`config.mk`:
```
export PLATFORM = asap7
export DESIGN_NAME = rv32_decode_unit_flat
export DESIGN_NICKNAME = d
export VERILOG_FILES = /design/src/rtl/rv32_decode_unit_pkg.sv /design/src/rtl/rv32_decode_unit_if.sv /design/src/rtl/rv32_decode_unit_imm_gen.sv /design/src/rtl/rv32_decode_unit.sv /design/src/flat_wrapper.sv
export SDC_FILE = /design/constraint.sdc
export NUM_CORES = 1
export LEC_CHECK = 0
export BUFFER_PORTS_ARGS = -buffer_cell BUFx2_ASAP7_75t_R
export CAP_MARGIN = 20
export CORE_ASPECT_RATIO = 2
export CORE_MARGIN = 1
export CORE_UTILIZATION = 25
export CORNER = BC
export DETAILED_ROUTE_END_ITERATION = 12
export PLACE_DENSITY_LB_ADDON = 0.3
export SLEW_MARGIN = 20
export SYNTH_ARGS = -nofsm -noshare
export SYNTH_HDL_FRONTEND = slang
export SYNTH_SLANG_ARGS = --single-unit
```
`constraint.sdc`:
```
# times in ps, capacitances in fF
create_clock -name vclk -period 680
set_input_delay 136 -clock vclk [all_inputs]
set_output_delay 136 -clock vclk [all_outputs]
set_load 3 [all_outputs]
```
`src/rtl/rv32_decode_unit_pkg.sv`:
```
// Shared constants for the RV32I decode stage: opcode[6:2] classes,
// ALU/memory opcode encodings and the immediate-format selector.
package rv32_decode_unit_pkg;

    localparam logic [4:0] OPC_LOAD   = 5'd0;
    localparam logic [4:0] OPC_OP_IMM = 5'd4;
    localparam logic [4:0] OPC_AUIPC  = 5'd5;
    localparam logic [4:0] OPC_STORE  = 5'd8;
    localparam logic [4:0] OPC_OP     = 5'd12;
    localparam logic [4:0] OPC_LUI    = 5'd13;
    localparam logic [4:0] OPC_BRANCH = 5'd24;
    localparam logic [4:0] OPC_JALR   = 5'd25;
    localparam logic [4:0] OPC_JAL    = 5'd27;

    // Upper bits are shifter/compare one-hots, low three bits drive the 74x381
    localparam logic [7:0] ALU_NONE = 8'h00;
    localparam logic [7:0] ALU_SLT  = 8'h80;
    localparam logic [7:0] ALU_SLTU = 8'h40;
    localparam logic [7:0] ALU_SLL  = 8'h20;
    localparam logic [7:0] ALU_SRL  = 8'h10;
    localparam logic [7:0] ALU_SRA  = 8'h08;
    localparam logic [7:0] ALU_SUB  = 8'h02;
    localparam logic [7:0] ALU_ADD  = 8'h03;
    localparam logic [7:0] ALU_XOR  = 8'h04;
    localparam logic [7:0] ALU_OR   = 8'h05;
    localparam logic [7:0] ALU_AND  = 8'h06;

    localparam logic [7:0] MEM_NONE = 8'h00;
    localparam logic [7:0] MEM_LB   = 8'h80;
    localparam logic [7:0] MEM_LH   = 8'h40;
    localparam logic [7:0] MEM_LW   = 8'h20;
    localparam logic [7:0] MEM_LBU  = 8'h10;
    localparam logic [7:0] MEM_LHU  = 8'h08;
    localparam logic [7:0] MEM_SB   = 8'h04;
    localparam logic [7:0] MEM_SH   = 8'h02;
    localparam logic [7:0] MEM_SW   = 8'h01;

    typedef enum logic [2:0] {
        IMM_NONE = 3'd0,
        IMM_U    = 3'd1,
        IMM_J    = 3'd2,
        IMM_I    = 3'd3,
        IMM_B    = 3'd4,
        IMM_S    = 3'd5
    } imm_sel_e;

    // Register-register and register-immediate arithmetic share one table;
    // only register ops honour inst[30] as the sub selector.
    function automatic logic [7:0] alu_sel(input logic [2:0] f3, input logic alt, input logic is_reg);
        logic [7:0] sel;
        case (f3)
            3'd0:    sel = (alt && is_reg) ? ALU_SUB : ALU_ADD;
            3'd1:    sel = ALU_SLL;
            3'd2:    sel = ALU_SLT;
            3'd3:    sel = ALU_SLTU;
            3'd4:    sel = ALU_XOR;
            3'd5:    sel = alt ? ALU_SRA : ALU_SRL;
            3'd6:    sel = ALU_OR;
            3'd7:    sel = ALU_AND;
            default: sel = ALU_NONE;
        endcase
        return sel;
    endfunction

endpackage

```
`src/rtl/rv32_decode_unit_if.sv`:
```
// Fetch-to-decode bundle: instruction/operand inputs and decoded control outputs.
interface rv32_decode_unit_if;
    logic [31:0] pc;
    logic [31:0] inst;
    logic [31:0] qa;
    logic        is_lt;
    logic        is_ltu;
    logic        is_zero;
    logic        brh;
    logic [31:0] brh_addr;
    logic        alu_src_1;
    logic        alu_src_2;
    logic [31:0] alu_imm_1;
    logic [31:0] alu_imm_2;
    logic [7:0]  alu_op;
    logic [7:0]  mem_op;
    logic        reg_we;
    logic        load;
    logic        store;

    modport master (
        output pc, inst, qa, is_lt, is_ltu, is_zero,
        input  brh, brh_addr, alu_src_1, alu_src_2, alu_imm_1, alu_imm_2,
               alu_op, mem_op, reg_we, load, store
    );

    modport slave (
        input  pc, inst, qa, is_lt, is_ltu, is_zero,
        output brh, brh_addr, alu_src_1, alu_src_2, alu_imm_1, alu_imm_2,
               alu_op, mem_op, reg_we, load, store
    );
endinterface

```
`src/rtl/rv32_decode_unit_imm_gen.sv`:
```
// Immediate generator: assembles the U/J/I/B/S formats from the upper
// instruction bits and picks one by the decoded format selector.
module rv32_imm_gen
    import rv32_decode_unit_pkg::*;
(
    input  logic [31:7] inst,
    input  imm_sel_e    sel,
    output logic [31:0] imm
);

    // Format mux; unrecognised formats yield zero
    always_comb begin
        imm = 32'd0;
        case (sel)
            IMM_U:   imm = {inst[31:12], 12'd0};
            IMM_J:   imm = {{12{inst[31]}}, inst[19:12], inst[20], inst[30:21], 1'b0};
            IMM_I:   imm = {{20{inst[31]}}, inst[31:20]};
            IMM_B:   imm = {{20{inst[31]}}, inst[7], inst[30:25], inst[11:8], 1'b0};
            IMM_S:   imm = {{20{inst[31]}}, inst[31:25], inst[11:7]};
            default: imm = 32'd0;
        endcase
    end

endmodule

```
`src/rtl/rv32_decode_unit.sv`:
```
// RV32I decode stage: instruction classification, ALU/memory opcodes,
// operand selection and jump/branch resolution. Purely combinational.
module rv32_decode_unit
    import rv32_decode_unit_pkg::*;
(
    input  logic               clk,
    input  logic               rst,
    rv32_decode_unit_if.slave  bus
);

    logic [4:0]  opc_s;
    logic [2:0]  f3_s;
    logic        is_load_s, is_op_imm_s, is_auipc_s, is_store_s, is_op_s;
    logic        is_lui_s, is_branch_s, is_jalr_s, is_jal_s;
    imm_sel_e    imm_sel_s;
    logic [31:0] imm_s;
    logic [31:0] target_s;
    logic        brh_raw_s, cond_s;
    logic [7:0]  alu_op_raw_s, mem_op_raw_s;
    logic        unused_s;

    assign opc_s = bus.inst[6:2];
    assign f3_s  = bus.inst[14:12];

    assign is_load_s   = (opc_s == OPC_LOAD);
    assign is_op_imm_s = (opc_s == OPC_OP_IMM);
    assign is_auipc_s  = (opc_s == OPC_AUIPC);
    assign is_store_s  = (opc_s == OPC_STORE);
    assign is_op_s     = (opc_s == OPC_OP);
    assign is_lui_s    = (opc_s == OPC_LUI);
    assign is_branch_s = (opc_s == OPC_BRANCH);
    assign is_jalr_s   = (opc_s == OPC_JALR);
    assign is_jal_s    = (opc_s == OPC_JAL);

    // Immediate format selection by instruction class
    always_comb begin
        imm_sel_s = IMM_NONE;
        case (opc_s)
            OPC_LUI, OPC_AUIPC:              imm_sel_s = IMM_U;
            OPC_JAL:                         imm_sel_s = IMM_J;
            OPC_JALR, OPC_LOAD, OPC_OP_IMM:  imm_sel_s = IMM_I;
            OPC_BRANCH:                      imm_sel_s = IMM_B;
            OPC_STORE:                       imm_sel_s = IMM_S;
            default:                         imm_sel_s = IMM_NONE;
        endcase
    end

    rv32_imm_gen u_imm_gen (
        .inst (bus.inst[31:7]),
        .sel  (imm_sel_s),
        .imm  (imm_s)
    );

    // Target is computed for every class so it is ready before brh resolves
    assign target_s = (is_jalr_s ? bus.qa : bus.pc) + imm_s;

    assign bus.brh_addr  = {target_s[31:1], 1'b0};
    assign bus.alu_src_1 = is_load_s | is_store_s | is_op_imm_s | is_op_s | is_branch_s;
    assign bus.alu_src_2 = is_op_s | is_branch_s;
    assign bus.alu_imm_1 = (is_auipc_s | is_jal_s | is_jalr_s) ? bus.pc : 32'd0;
    assign bus.alu_imm_2 = (is_jal_s | is_jalr_s) ? 32'd4 : imm_s;

    // Branch condition from the ALU compare flags; f3 2/3 are reserved
    always_comb begin
        cond_s = 1'b0;
        case (f3_s)
            3'd0:    cond_s = bus.is_zero;
            3'd1:    cond_s = !bus.is_zero;
            3'd4:    cond_s = bus.is_lt;
            3'd5:    cond_s = !bus.is_lt;
            3'd6:    cond_s = bus.is_ltu;
            3'd7:    cond_s = !bus.is_ltu;
            default: cond_s = 1'b0;
        endcase
    end

    assign brh_raw_s = is_jal_s | is_jalr_s | (is_branch_s & cond_s);

    // ALU and memory opcode generation
    always_comb begin
        alu_op_raw_s = ALU_NONE;
        mem_op_raw_s = MEM_NONE;
        if (is_op_s || is_op_imm_s) begin
            alu_op_raw_s = alu_sel(f3_s, bus.inst[30], is_op_s);
        end else if (is_branch_s) begin
            alu_op_raw_s = ALU_SUB;
        end else if (is_lui_s || is_auipc_s || is_jal_s || is_jalr_s || is_load_s || is_store_s) begin
            alu_op_raw_s = ALU_ADD;
        end else begin
            alu_op_raw_s = ALU_NONE;
        end
        if (is_load_s) begin
            case (f3_s)
                3'd0:    mem_op_raw_s = MEM_LB;
                3'd1:    mem_op_raw_s = MEM_LH;
                3'd2:    mem_op_raw_s = MEM_LW;
                3'd4:    mem_op_raw_s = MEM_LBU;
                3'd5:    mem_op_raw_s = MEM_LHU;
                default: mem_op_raw_s = MEM_NONE;
            endcase
        end else if (is_store_s) begin
            case (f3_s)
                3'd0:    mem_op_raw_s = MEM_SB;
                3'd1:    mem_op_raw_s = MEM_SH;
                3'd2:    mem_op_raw_s = MEM_SW;
                default: mem_op_raw_s = MEM_NONE;
            endcase
        end else begin
            mem_op_raw_s = MEM_NONE;
        end
    end

    // Reset masks only the side-effecting controls; data paths keep flowing
    always_comb begin
        if (rst) begin
            bus.brh    = brh_raw_s;
            bus.alu_op = alu_op_raw_s;
            bus.mem_op = mem_op_raw_s;
            bus.reg_we = is_lui_s | is_auipc_s | is_jal_s | is_jalr_s | is_load_s | is_op_imm_s | is_op_s;
            bus.load   = is_load_s;
            bus.store  = is_store_s;
        end else begin
            bus.brh    = 1'b0;
            bus.alu_op = 8'h00;
            bus.mem_op = 8'h00;
            bus.reg_we = 1'b0;
            bus.load   = 1'b0;
            bus.store  = 1'b0;
        end
    end

    assign unused_s = clk ^ (^bus.inst[1:0]) ^ target_s[0];

endmodule

```
`src/flat_wrapper.sv`:
```
// flat-port wrapper written by rule: the top's interface ports become plain ports
module rv32_decode_unit_flat import rv32_decode_unit_pkg::*;
  (clk, rst, bus_pc, bus_inst, bus_qa, bus_is_lt, bus_is_ltu, bus_is_zero, bus_brh, bus_brh_addr, bus_alu_src_1, bus_alu_src_2, bus_alu_imm_1, bus_alu_imm_2, bus_alu_op, bus_mem_op, bus_reg_we, bus_load, bus_store);
  rv32_decode_unit_if bus_i ();
  input  logic clk;
  input  logic rst;
  input wire logic [$bits(bus_i.pc)-1:0] bus_pc;
  input wire logic [$bits(bus_i.inst)-1:0] bus_inst;
  input wire logic [$bits(bus_i.qa)-1:0] bus_qa;
  input wire logic [$bits(bus_i.is_lt)-1:0] bus_is_lt;
  input wire logic [$bits(bus_i.is_ltu)-1:0] bus_is_ltu;
  input wire logic [$bits(bus_i.is_zero)-1:0] bus_is_zero;
  output wire logic [$bits(bus_i.brh)-1:0] bus_brh;
  output wire logic [$bits(bus_i.brh_addr)-1:0] bus_brh_addr;
  output wire logic [$bits(bus_i.alu_src_1)-1:0] bus_alu_src_1;
  output wire logic [$bits(bus_i.alu_src_2)-1:0] bus_alu_src_2;
  output wire logic [$bits(bus_i.alu_imm_1)-1:0] bus_alu_imm_1;
  output wire logic [$bits(bus_i.alu_imm_2)-1:0] bus_alu_imm_2;
  output wire logic [$bits(bus_i.alu_op)-1:0] bus_alu_op;
  output wire logic [$bits(bus_i.mem_op)-1:0] bus_mem_op;
  output wire logic [$bits(bus_i.reg_we)-1:0] bus_reg_we;
  output wire logic [$bits(bus_i.load)-1:0] bus_load;
  output wire logic [$bits(bus_i.store)-1:0] bus_store;
  assign bus_i.pc = bus_pc;
  assign bus_i.inst = bus_inst;
  assign bus_i.qa = bus_qa;
  assign bus_i.is_lt = bus_is_lt;
  assign bus_i.is_ltu = bus_is_ltu;
  assign bus_i.is_zero = bus_is_zero;
  assign bus_brh = bus_i.brh;
  assign bus_brh_addr = bus_i.brh_addr;
  assign bus_alu_src_1 = bus_i.alu_src_1;
  assign bus_alu_src_2 = bus_i.alu_src_2;
  assign bus_alu_imm_1 = bus_i.alu_imm_1;
  assign bus_alu_imm_2 = bus_i.alu_imm_2;
  assign bus_alu_op = bus_i.alu_op;
  assign bus_mem_op = bus_i.mem_op;
  assign bus_reg_we = bus_i.reg_we;
  assign bus_load = bus_i.load;
  assign bus_store = bus_i.store;
  rv32_decode_unit u_core (.clk(clk), .rst(rst), .bus(bus_i));
endmodule
```
Word level (Yosys, flattened, before mapping):

Memory sizes are Yosys's and may differ from the RTL's.
Cells that the tools add are included.
Widths: inputs -> output; s select.

* register bits: 0
* memories: 1
* logic and storage cells: 71
* input bits: 101
* output and inout bits: 118
* bits in read-only memories: 96

Memories
* (name not given): depth 32, bits a word 3, read ports 1, clocked after memory_dff 0, wr ports 0, line rv32_decode_unit.sv:38 `case (opc_s)`

* bitwise logic cells: 16
* reductions and logical operators: 12
* add/sub/neg operators: 1
* mux-type cells: 21
* eq/ne operators: 20

Operators with widths (count)
* $pmux 32 s5: 1
* $mux 32: 3
* $pmux 8 s8: 1
* $mux 8: 5
* $pmux 8 s5: 1
* $add 32x32->32: 1
* $eq 3x3->1 const B: 6
* $eq 5x4->1 const B: 3
* $eq 5x5->1 const B: 3
* $or 1x1->1: 15
* $eq 3x2->1 const B: 4
* $eq 5x3->1 const B: 2
* $pmux 3 s3: 1
* $eq 3x1->1 const B: 2
* $logic_or 1x1->1: 6
* $pmux 1 s6: 1
* $logic_not 5->1: 1
* $mux 1: 5
* $mux 5: 1
* $logic_not 1->1: 3
* $logic_not 3->1: 1
* $mux 3: 1
* $mux 2: 1
* $and 1x1->1: 1
* $logic_and 1x1->1: 1

Logic depth before layout (Yosys ltp):

Gate-level depths: netlist of the first run.

* depth in word-level cells: 10
* gate-level depth with buffers: 16
* gate-level depth less buffers: 13

Cells and area by module:

Synthesis of the first run repeated with hierarchy kept, for this count alone.

* cells, all modules: 606
* area, all modules: 63.525 µm²

Modules (own cells, without submodules)
* rv32_decode_unit: instances 1, cells an instance 522, area an instance 54.821 µm²
* rv32_imm_gen: instances 1, cells an instance 84, area an instance 8.704 µm²

Worst setup path before layout of the first run:

OpenSTA, ideal clock, no wires.

* path type: in2out
* start: input bus_inst[5]
* end: output bus_brh_addr[22]
* path buffers: 3
* slack: 95.3 ps
* data arrival time: 448.7 ps
* required time: 544.0 ps
* stages on the path: 16
* path through: BUFx6f AND2x2 BUFx3 BUFx3 AO31x2 AO32x1 AND2x2 FAx1 INVx1 MAJx2 AOI21x1 OA211x2 OA21x2 OA221x2 OA211x2 OR4x1

* word-level cells in the longest chain between the ends: 4

Ends and longest elaborated chain
* start: declaration: line flat_wrapper.sv:8 `input wire logic [$bits(bus_i.inst)-1:0] bus_inst;`
* $mem_v2 32x3
* $eq 3x3->1, or another cell as far along: line rv32_decode_unit_imm_gen.sv:14 `case (sel)`
* $pmux 32 s5: line rv32_decode_unit_imm_gen.sv:14
* $add 32x32->32 (*): line rv32_decode_unit.sv:55 `assign target_s = (is_jalr_s ? bus.qa : bus.pc) + imm_s;`
* end: declaration: line flat_wrapper.sv:14 `output wire logic [$bits(bus_i.brh_addr)-1:0] bus_brh_addr;`

Mark *: on every way between the ends. The rest lies on a longest branch, timed or not.

Worst setup path after layout of the first run:

* start: input bus_inst[4]
* end: output bus_brh_addr[28]

The elaborated chain is that of the path after synthesis.

==> results.json, run 1 <==
{
  "status": "finished, final reports clean",
  "grtUsageTotal_pct": 8.55,
  "avgSynthCellArea_um2": 0.105,
  "grt_max_degree": 33,
  "syn_to_final_growth_pct": 26.2,
  "final_common_cell": "BUFx2",
  "synth_area_leaders": "AND2x2 13%, XNOR2x2 9.5%, AO21x1 9.3%",
  "antenna-diode-count": 0,
  "ys_warn_count": 1,
  "via_per_inst": 6.86,
  "final_cell_mix": "215 x BUFx2, 100 x AND2x2, 73 x AO21x1, 41 x XNOR2x2, 38 x INVx1",
  "p_clk_share_pct": 0,
  "ioPinCount": 219,
  "grt_pass1_wl_um": 3750,
  "wirelength_um": 2600,
  "post_cts.repair.setup_buffers": 0,
  "fin_setup_tns_ps": 0,
  "placed_area_um2": 87.1,
  "max_slew_margin_pct": 42.5,
  "p_sw_w": 0.000107,
  "peakVddDrop_uv": 282,
  "min_path_cells": 3,
  "power_w": 0.000205,
  "setup_viol": 0,
  "synth_cell_types": 41,
  "power.density_nw_per_um2": 2360,
  "dieArea_um2": 350,
  "timing.fmax_mhz": 1540,
  "min_period_over_period_pct": 95.7,
  "wl_per_cell_um": 2.58,
  "fin_area_um2": 87.1,
  "crit_path_max_incr_delay_ps": 48,
  "fp.coreArea_um2": 272,
  "cts-resized-gates": 0,
  "yosys.area.top_type_share_pct": 12.7,
  "max_slew.worst_pin.slew_ps": 184,
  "drive_above_1_share_pct": 61.3,
  "seq_area_frac_synth_pct": 0,
  "n_clock_buffer": 0,
  "start_util_pct": 25.4,
  "num_vias": 6917,
  "first_iter_violations": 85,
  "min_path_type": "input pin to output pin",
  "die_h_um": 25.5,
  "nFlopsAndLatches": 0,
  "yosys.area.top_type": "AND2x2",
  "seq_area_um2": 0,
  "fillCellCount": 1457,
  "share_comb_of_total_power_pct": 100.0,
  "cp_max_fo": 20,
  "min_period_ps": 650,
  "crit_path_end_kind": "output pin",
  "overflow": 0,
  "die_x_um": 13.7,
  "m4_length_um": 248,
  "critical_path_required_ps": 544,
  "netlist_area_um2": 69.0,
  "cap_violations": 0,
  "crit_arrival_ps": 514,
  "gp_congestion": 0.576,
  "grt_pass1_vias": 6617,
  "p_int_w": 0.0000979,
  "drv_slew": 0,
  "hpwl_um": 2280,
  "drc_errors": 0,
  "syn_nets": 757,
  "first_pass_iters": 4,
  "worstSetupPathType": "input pin to output pin",
  "finalHoldViolCount": 0,
  "finalNetCount": 941,
  "io_buffer_count": 215,
  "crit_chain": "BUFx2 -> INVx1 -> BUFx3 -> AND3x1 -> OA31x2 -> NOR2x1 -> OA21x2 -> OAI21x1 -> OR4x1 -> AND5x1 -> OA31x2 -> XNOR2x2 -> BUFx2",
  "syn_inst": 655,
  "cp-start-kind": "input pin",
  "num_rows": 86,
  "switching_share_pct": 52.3,
  "rsz0062_at_grt": "false",
  "pwr-share-seq_pct": 0,
  "drt-m2-wl_um": 863,
  "ant_nets": 0,
  "cpMaxStageDelayCell": "AND3x1",
  "power.leakage_nw": 62.7,
  "hold_buffers": 0,
  "wl_m3_um": 1390
}
## path summary, 6_finish.rpt
check | startpoint | endpoint
setup / recovery | bus_inst[4] | bus_brh_addr[28]
hold / removal | bus_pc[16] | bus_alu_imm_1[16]
## cell usage after synthesis (all sizes together)
cell,n
FA,1
OA221,1
NOR3,4
AOI211,2
AO221,5
XNOR2,42
BUF,44
AOI21,19
AND2,100
OA22,2
OA211,20
TIELO,1
OR3,10
AOI22,4
AND4,16
OA31,8
AND5,29
OR2,24
AO21,73
OAI22,6
AO31,7
OR4,12
NAND2,29
AO22,3
INV,40
OAI21,11
AO32,2
OA21,30
NAND3,4
MAJ,28
AND3,36
AO211,4
XOR2,18
NOR2,20
## metal layers
metal  vias to the layer above  share of wire, %  GRT usage, %
M2                        3712                33          15.7
M7                           -                 0             0
M3                         383                53          20.4
M6                           0                 0             0
M5                           2               3.9          1.60
M1                        2733                 -             -
M4                          87               9.5          3.07
## through the flow
step | std cells | utilization [%] | hold WS, ps | setup slack, ps
floorplan | 655 | - | 286 | 95.3
global placement | 1009 | 32.0 | 312 | 36.0
finish | 1009 | 32.0 | 312 | 29.5
detailed placement | 1009 | 32.0 | 312 | 34.4
global route | 1009 | 32.0 | 313 | 22.2
CTS | 1009 | 32.0 | 312 | 33.7
## kinds of logic (layout without fill, tap and decap cells)
kind of cell / after synthesis / in the layout / synth area share [%]
and+or+nand+nor: 284 / 284 / 38.8
AOI/OAI and AO/OA: 197 / 197 / 33.8
buffers and inverters: 84 / 266 / 7.80
xor gates and xnor gates: 60 / 60 / 14.0
adders and majority gates: 29 / 29 / 5.62
other: 1 / 1 / 0.0634
## power groups by stage
stage	clock network [W]	registers, W	logic (W)
floorplan	0	0	0.000154
finish	0	0	0.000205
CTS	0	0	0.000207
detailed placement	0	0	0.000207
global placement	0	0	0.000206
global route	0	0	0.000213
## critical path: cells and delay by family
family,cells,cell delay [ps]
AO/OA/AOI/OAI,4,110
XOR/XNOR,1,24
buffers and inverters,4,112
AND/OR/NAND/NOR,4,120
## layout make-up
cell class	count	area, um^2	share of cell area (%)
Tie cell	1	0.0437	0.0502
Tap cell	172	5.02	5.76
Timing Repair Buffer	226	16.6	19.1
Inverter	40	1.81	2.08
Multi-Input combinational cell	570	63.6	73.0
Note: power is estimated with default switching activity, not from simulation.
==> inputs of run 2 (changes only) <==
--- a/config.mk
+++ b/config.mk
@@ -13,6 +13,8 @@
 export CORNER = BC
 export DETAILED_ROUTE_END_ITERATION = 12
 export PLACE_DENSITY_LB_ADDON = 0.3
+export REMOVE_ABC_BUFFERS = 1
+export SETUP_SLACK_MARGIN = 40.0
 export SLEW_MARGIN = 20
 export SYNTH_ARGS = -nofsm -noshare
 export SYNTH_HDL_FRONTEND = slang
==> run 2 against run 1 <==
Non-clock buffer count up 3. Setup slack better by 21 ps. Core utilization up 0.096 points. Maximum frequency up 3.4%. Global-route usage down 0.41 points. Die area unchanged. Critical path depth up 2. Critical endpoint unchanged. Largest cell class unchanged.
==> results.json, run 2 (synthesis gave the netlist of run 1 again) <==
{
  "status": "finished, final reports clean",
  "syn_to_final_growth_pct": 26.6,
  "switching_share_pct": 52.0,
  "p_clk_share_pct": 0,
  "dieArea_um2": 350,
  "peakVddDrop_uv": 253,
  "ioPinCount": 219,
  "drive_above_1_share_pct": 61.4,
  "cts-resized-gates": 0,
  "worstSetupPathType": "input pin to output pin",
  "timing.fmax_mhz": 1590,
  "via_per_inst": 6.84,
  "finalNetCount": 944,
  "crit_chain": "BUFx2 -> AND2x2 -> AO31x2 -> AO32x1 -> AND2x2 -> FAx1 -> INVx1 -> MAJx2 -> AOI21x1 -> OA211x2 -> OR4x1 -> AND5x1 -> OA31x2 -> XNOR2x2 -> BUFx2",
  "power.density_nw_per_um2": 2350,
  "overflow": 0,
  "finalHoldViolCount": 0,
  "pwr-share-seq_pct": 0,
  "crit_arrival_ps": 493,
  "grt_pass1_vias": 6672,
  "wirelength_um": 2490,
  "ant_nets": 0,
  "cp_max_fo": 18,
  "critical_path.top_delay_family": "compound AO/OA/AOI/OAI gates",
  "num_vias": 6927,
  "crit_start": "bus_inst[6]",
  "fin_setup_tns_ps": 0,
  "final_cell_mix": "215 x BUFx2, 100 x AND2x2, 73 x AO21x1, 41 x XNOR2x2, 38 x INVx1",
  "first_pass_iters": 4,
  "hold_buffers": 0,
  "critical_path_required_ps": 544,
  "antenna-diode-count": 0,
  "p_int_w": 0.0000983,
  "setup_viol": 0,
  "cap_violations": 0,
  "rsz0062_at_grt": "false",
  "min_from": "bus_pc[15]",
  "n_clock_buffer": 0,
  "final_util_pct": 32.1,
  "cp-start-kind": "input pin",
  "grtUsageTotal_pct": 8.14,
  "start_util_pct": 25.4,
  "final_common_cell": "BUFx2",
  "share_comb_of_total_power_pct": 100.0,
  "p_sw_w": 0.000107,
  "first_iter_violations": 100,
  "min_path_type": "input pin to output pin",
  "max_slew.worst_pin.slew_ps": 173,
  "nFlopsAndLatches": 0,
  "fp.coreArea_um2": 272,
  "crit_path_max_incr_delay_ps": 39,
  "gp_congestion": 0.566,
  "cpMaxStageDelayCell": "AND5x1",
  "wl_per_cell_um": 2.46,
  "seq_area_um2": 0,
  "drv_slew": 0,
  "max_slew_margin_pct": 45.9,
  "die_h_um": 25.5,
  "grt_pass1_wl_um": 3600,
  "die_x_um": 13.7,
  "crit_buf_inv": 3,
  "io_buffer_count": 215,
  "num_rows": 86,
  "hpwl_um": 2200,
  "grt_max_degree": 33,
  "min_period_ps": 629,
  "crit_path_end_kind": "output pin",
  "min_period_over_period_pct": 92.5,
  "power.leakage_nw": 63.0,
  "post_cts.repair.setup_buffers": 0,
  "drc_errors": 0
}
==> run 2: cell types whose count changed in the layout (fill, tap and decap cells not counted) <==
| cell | delta |
|---|---|
| BUFx3 | +3 |
==> run 2: worst min-delay path, cell delays in order <==
cell and delay, ps:
BUFx2 11, AND2x2 13, BUFx2 16
==> run 2: power groups by stage <==
stage | Sequential [W] | Clock, W | Combinational, W
2_1_floorplan | 0 | 0 | 0.000146
3_3_place_gp | 0 | 0 | 0.000206
3_5_place_dp | 0 | 0 | 0.000206
4_1_cts | 0 | 0 | 0.000207
5_1_grt | 0 | 0 | 0.000213
6_report | 0 | 0 | 0.000205
==> run 2: final timing paths <==
kind                                end  slack [ps]  depth (start not counted)
worst max-delay path   bus_brh_addr[28]          51                         15
worst min-delay path  bus_alu_imm_1[15]         312                          3
==> run 2: per-layer routing <==
layer / wire length (um) / part of all wire, % / global-route usage, %
M7: 0 / 0 / 0
M6: 0 / 0 / 0
M5: 114 / 4.6 / 1.81
M4: 188 / 7.6 / 2.49
M3: 1400 / 56 / 20.4
M2: 786 / 32 / 13.9
==> run 2: stage by stage <==
step	cells	setup WS (ps)	area [um^2]	hold slack [ps]	power (W)
4_1_cts	1012	50.2	87.3	312	0.000207
3_3_place_gp	1012	51.3	87.3	312	0.000206
5_1_grt	1012	40.2	87.3	313	0.000213
2_1_floorplan	611	63.4	65.4	285	0.000146
3_5_place_dp	1012	50.3	87.3	312	0.000206
6_report	1012	50.9	87.3	312	0.000205
==> run 2: final cells by class <==
| class | count | area, um^2 |
|---|---|---|
| fillers | 1498 | 185 |
| inverters | 40 | 1.81 |
| repair buffers | 229 | 16.9 |
| well taps | 172 | 5.02 |
| multi-input cells | 570 | 63.6 |
| tie cells | 1 | 0.0437 |
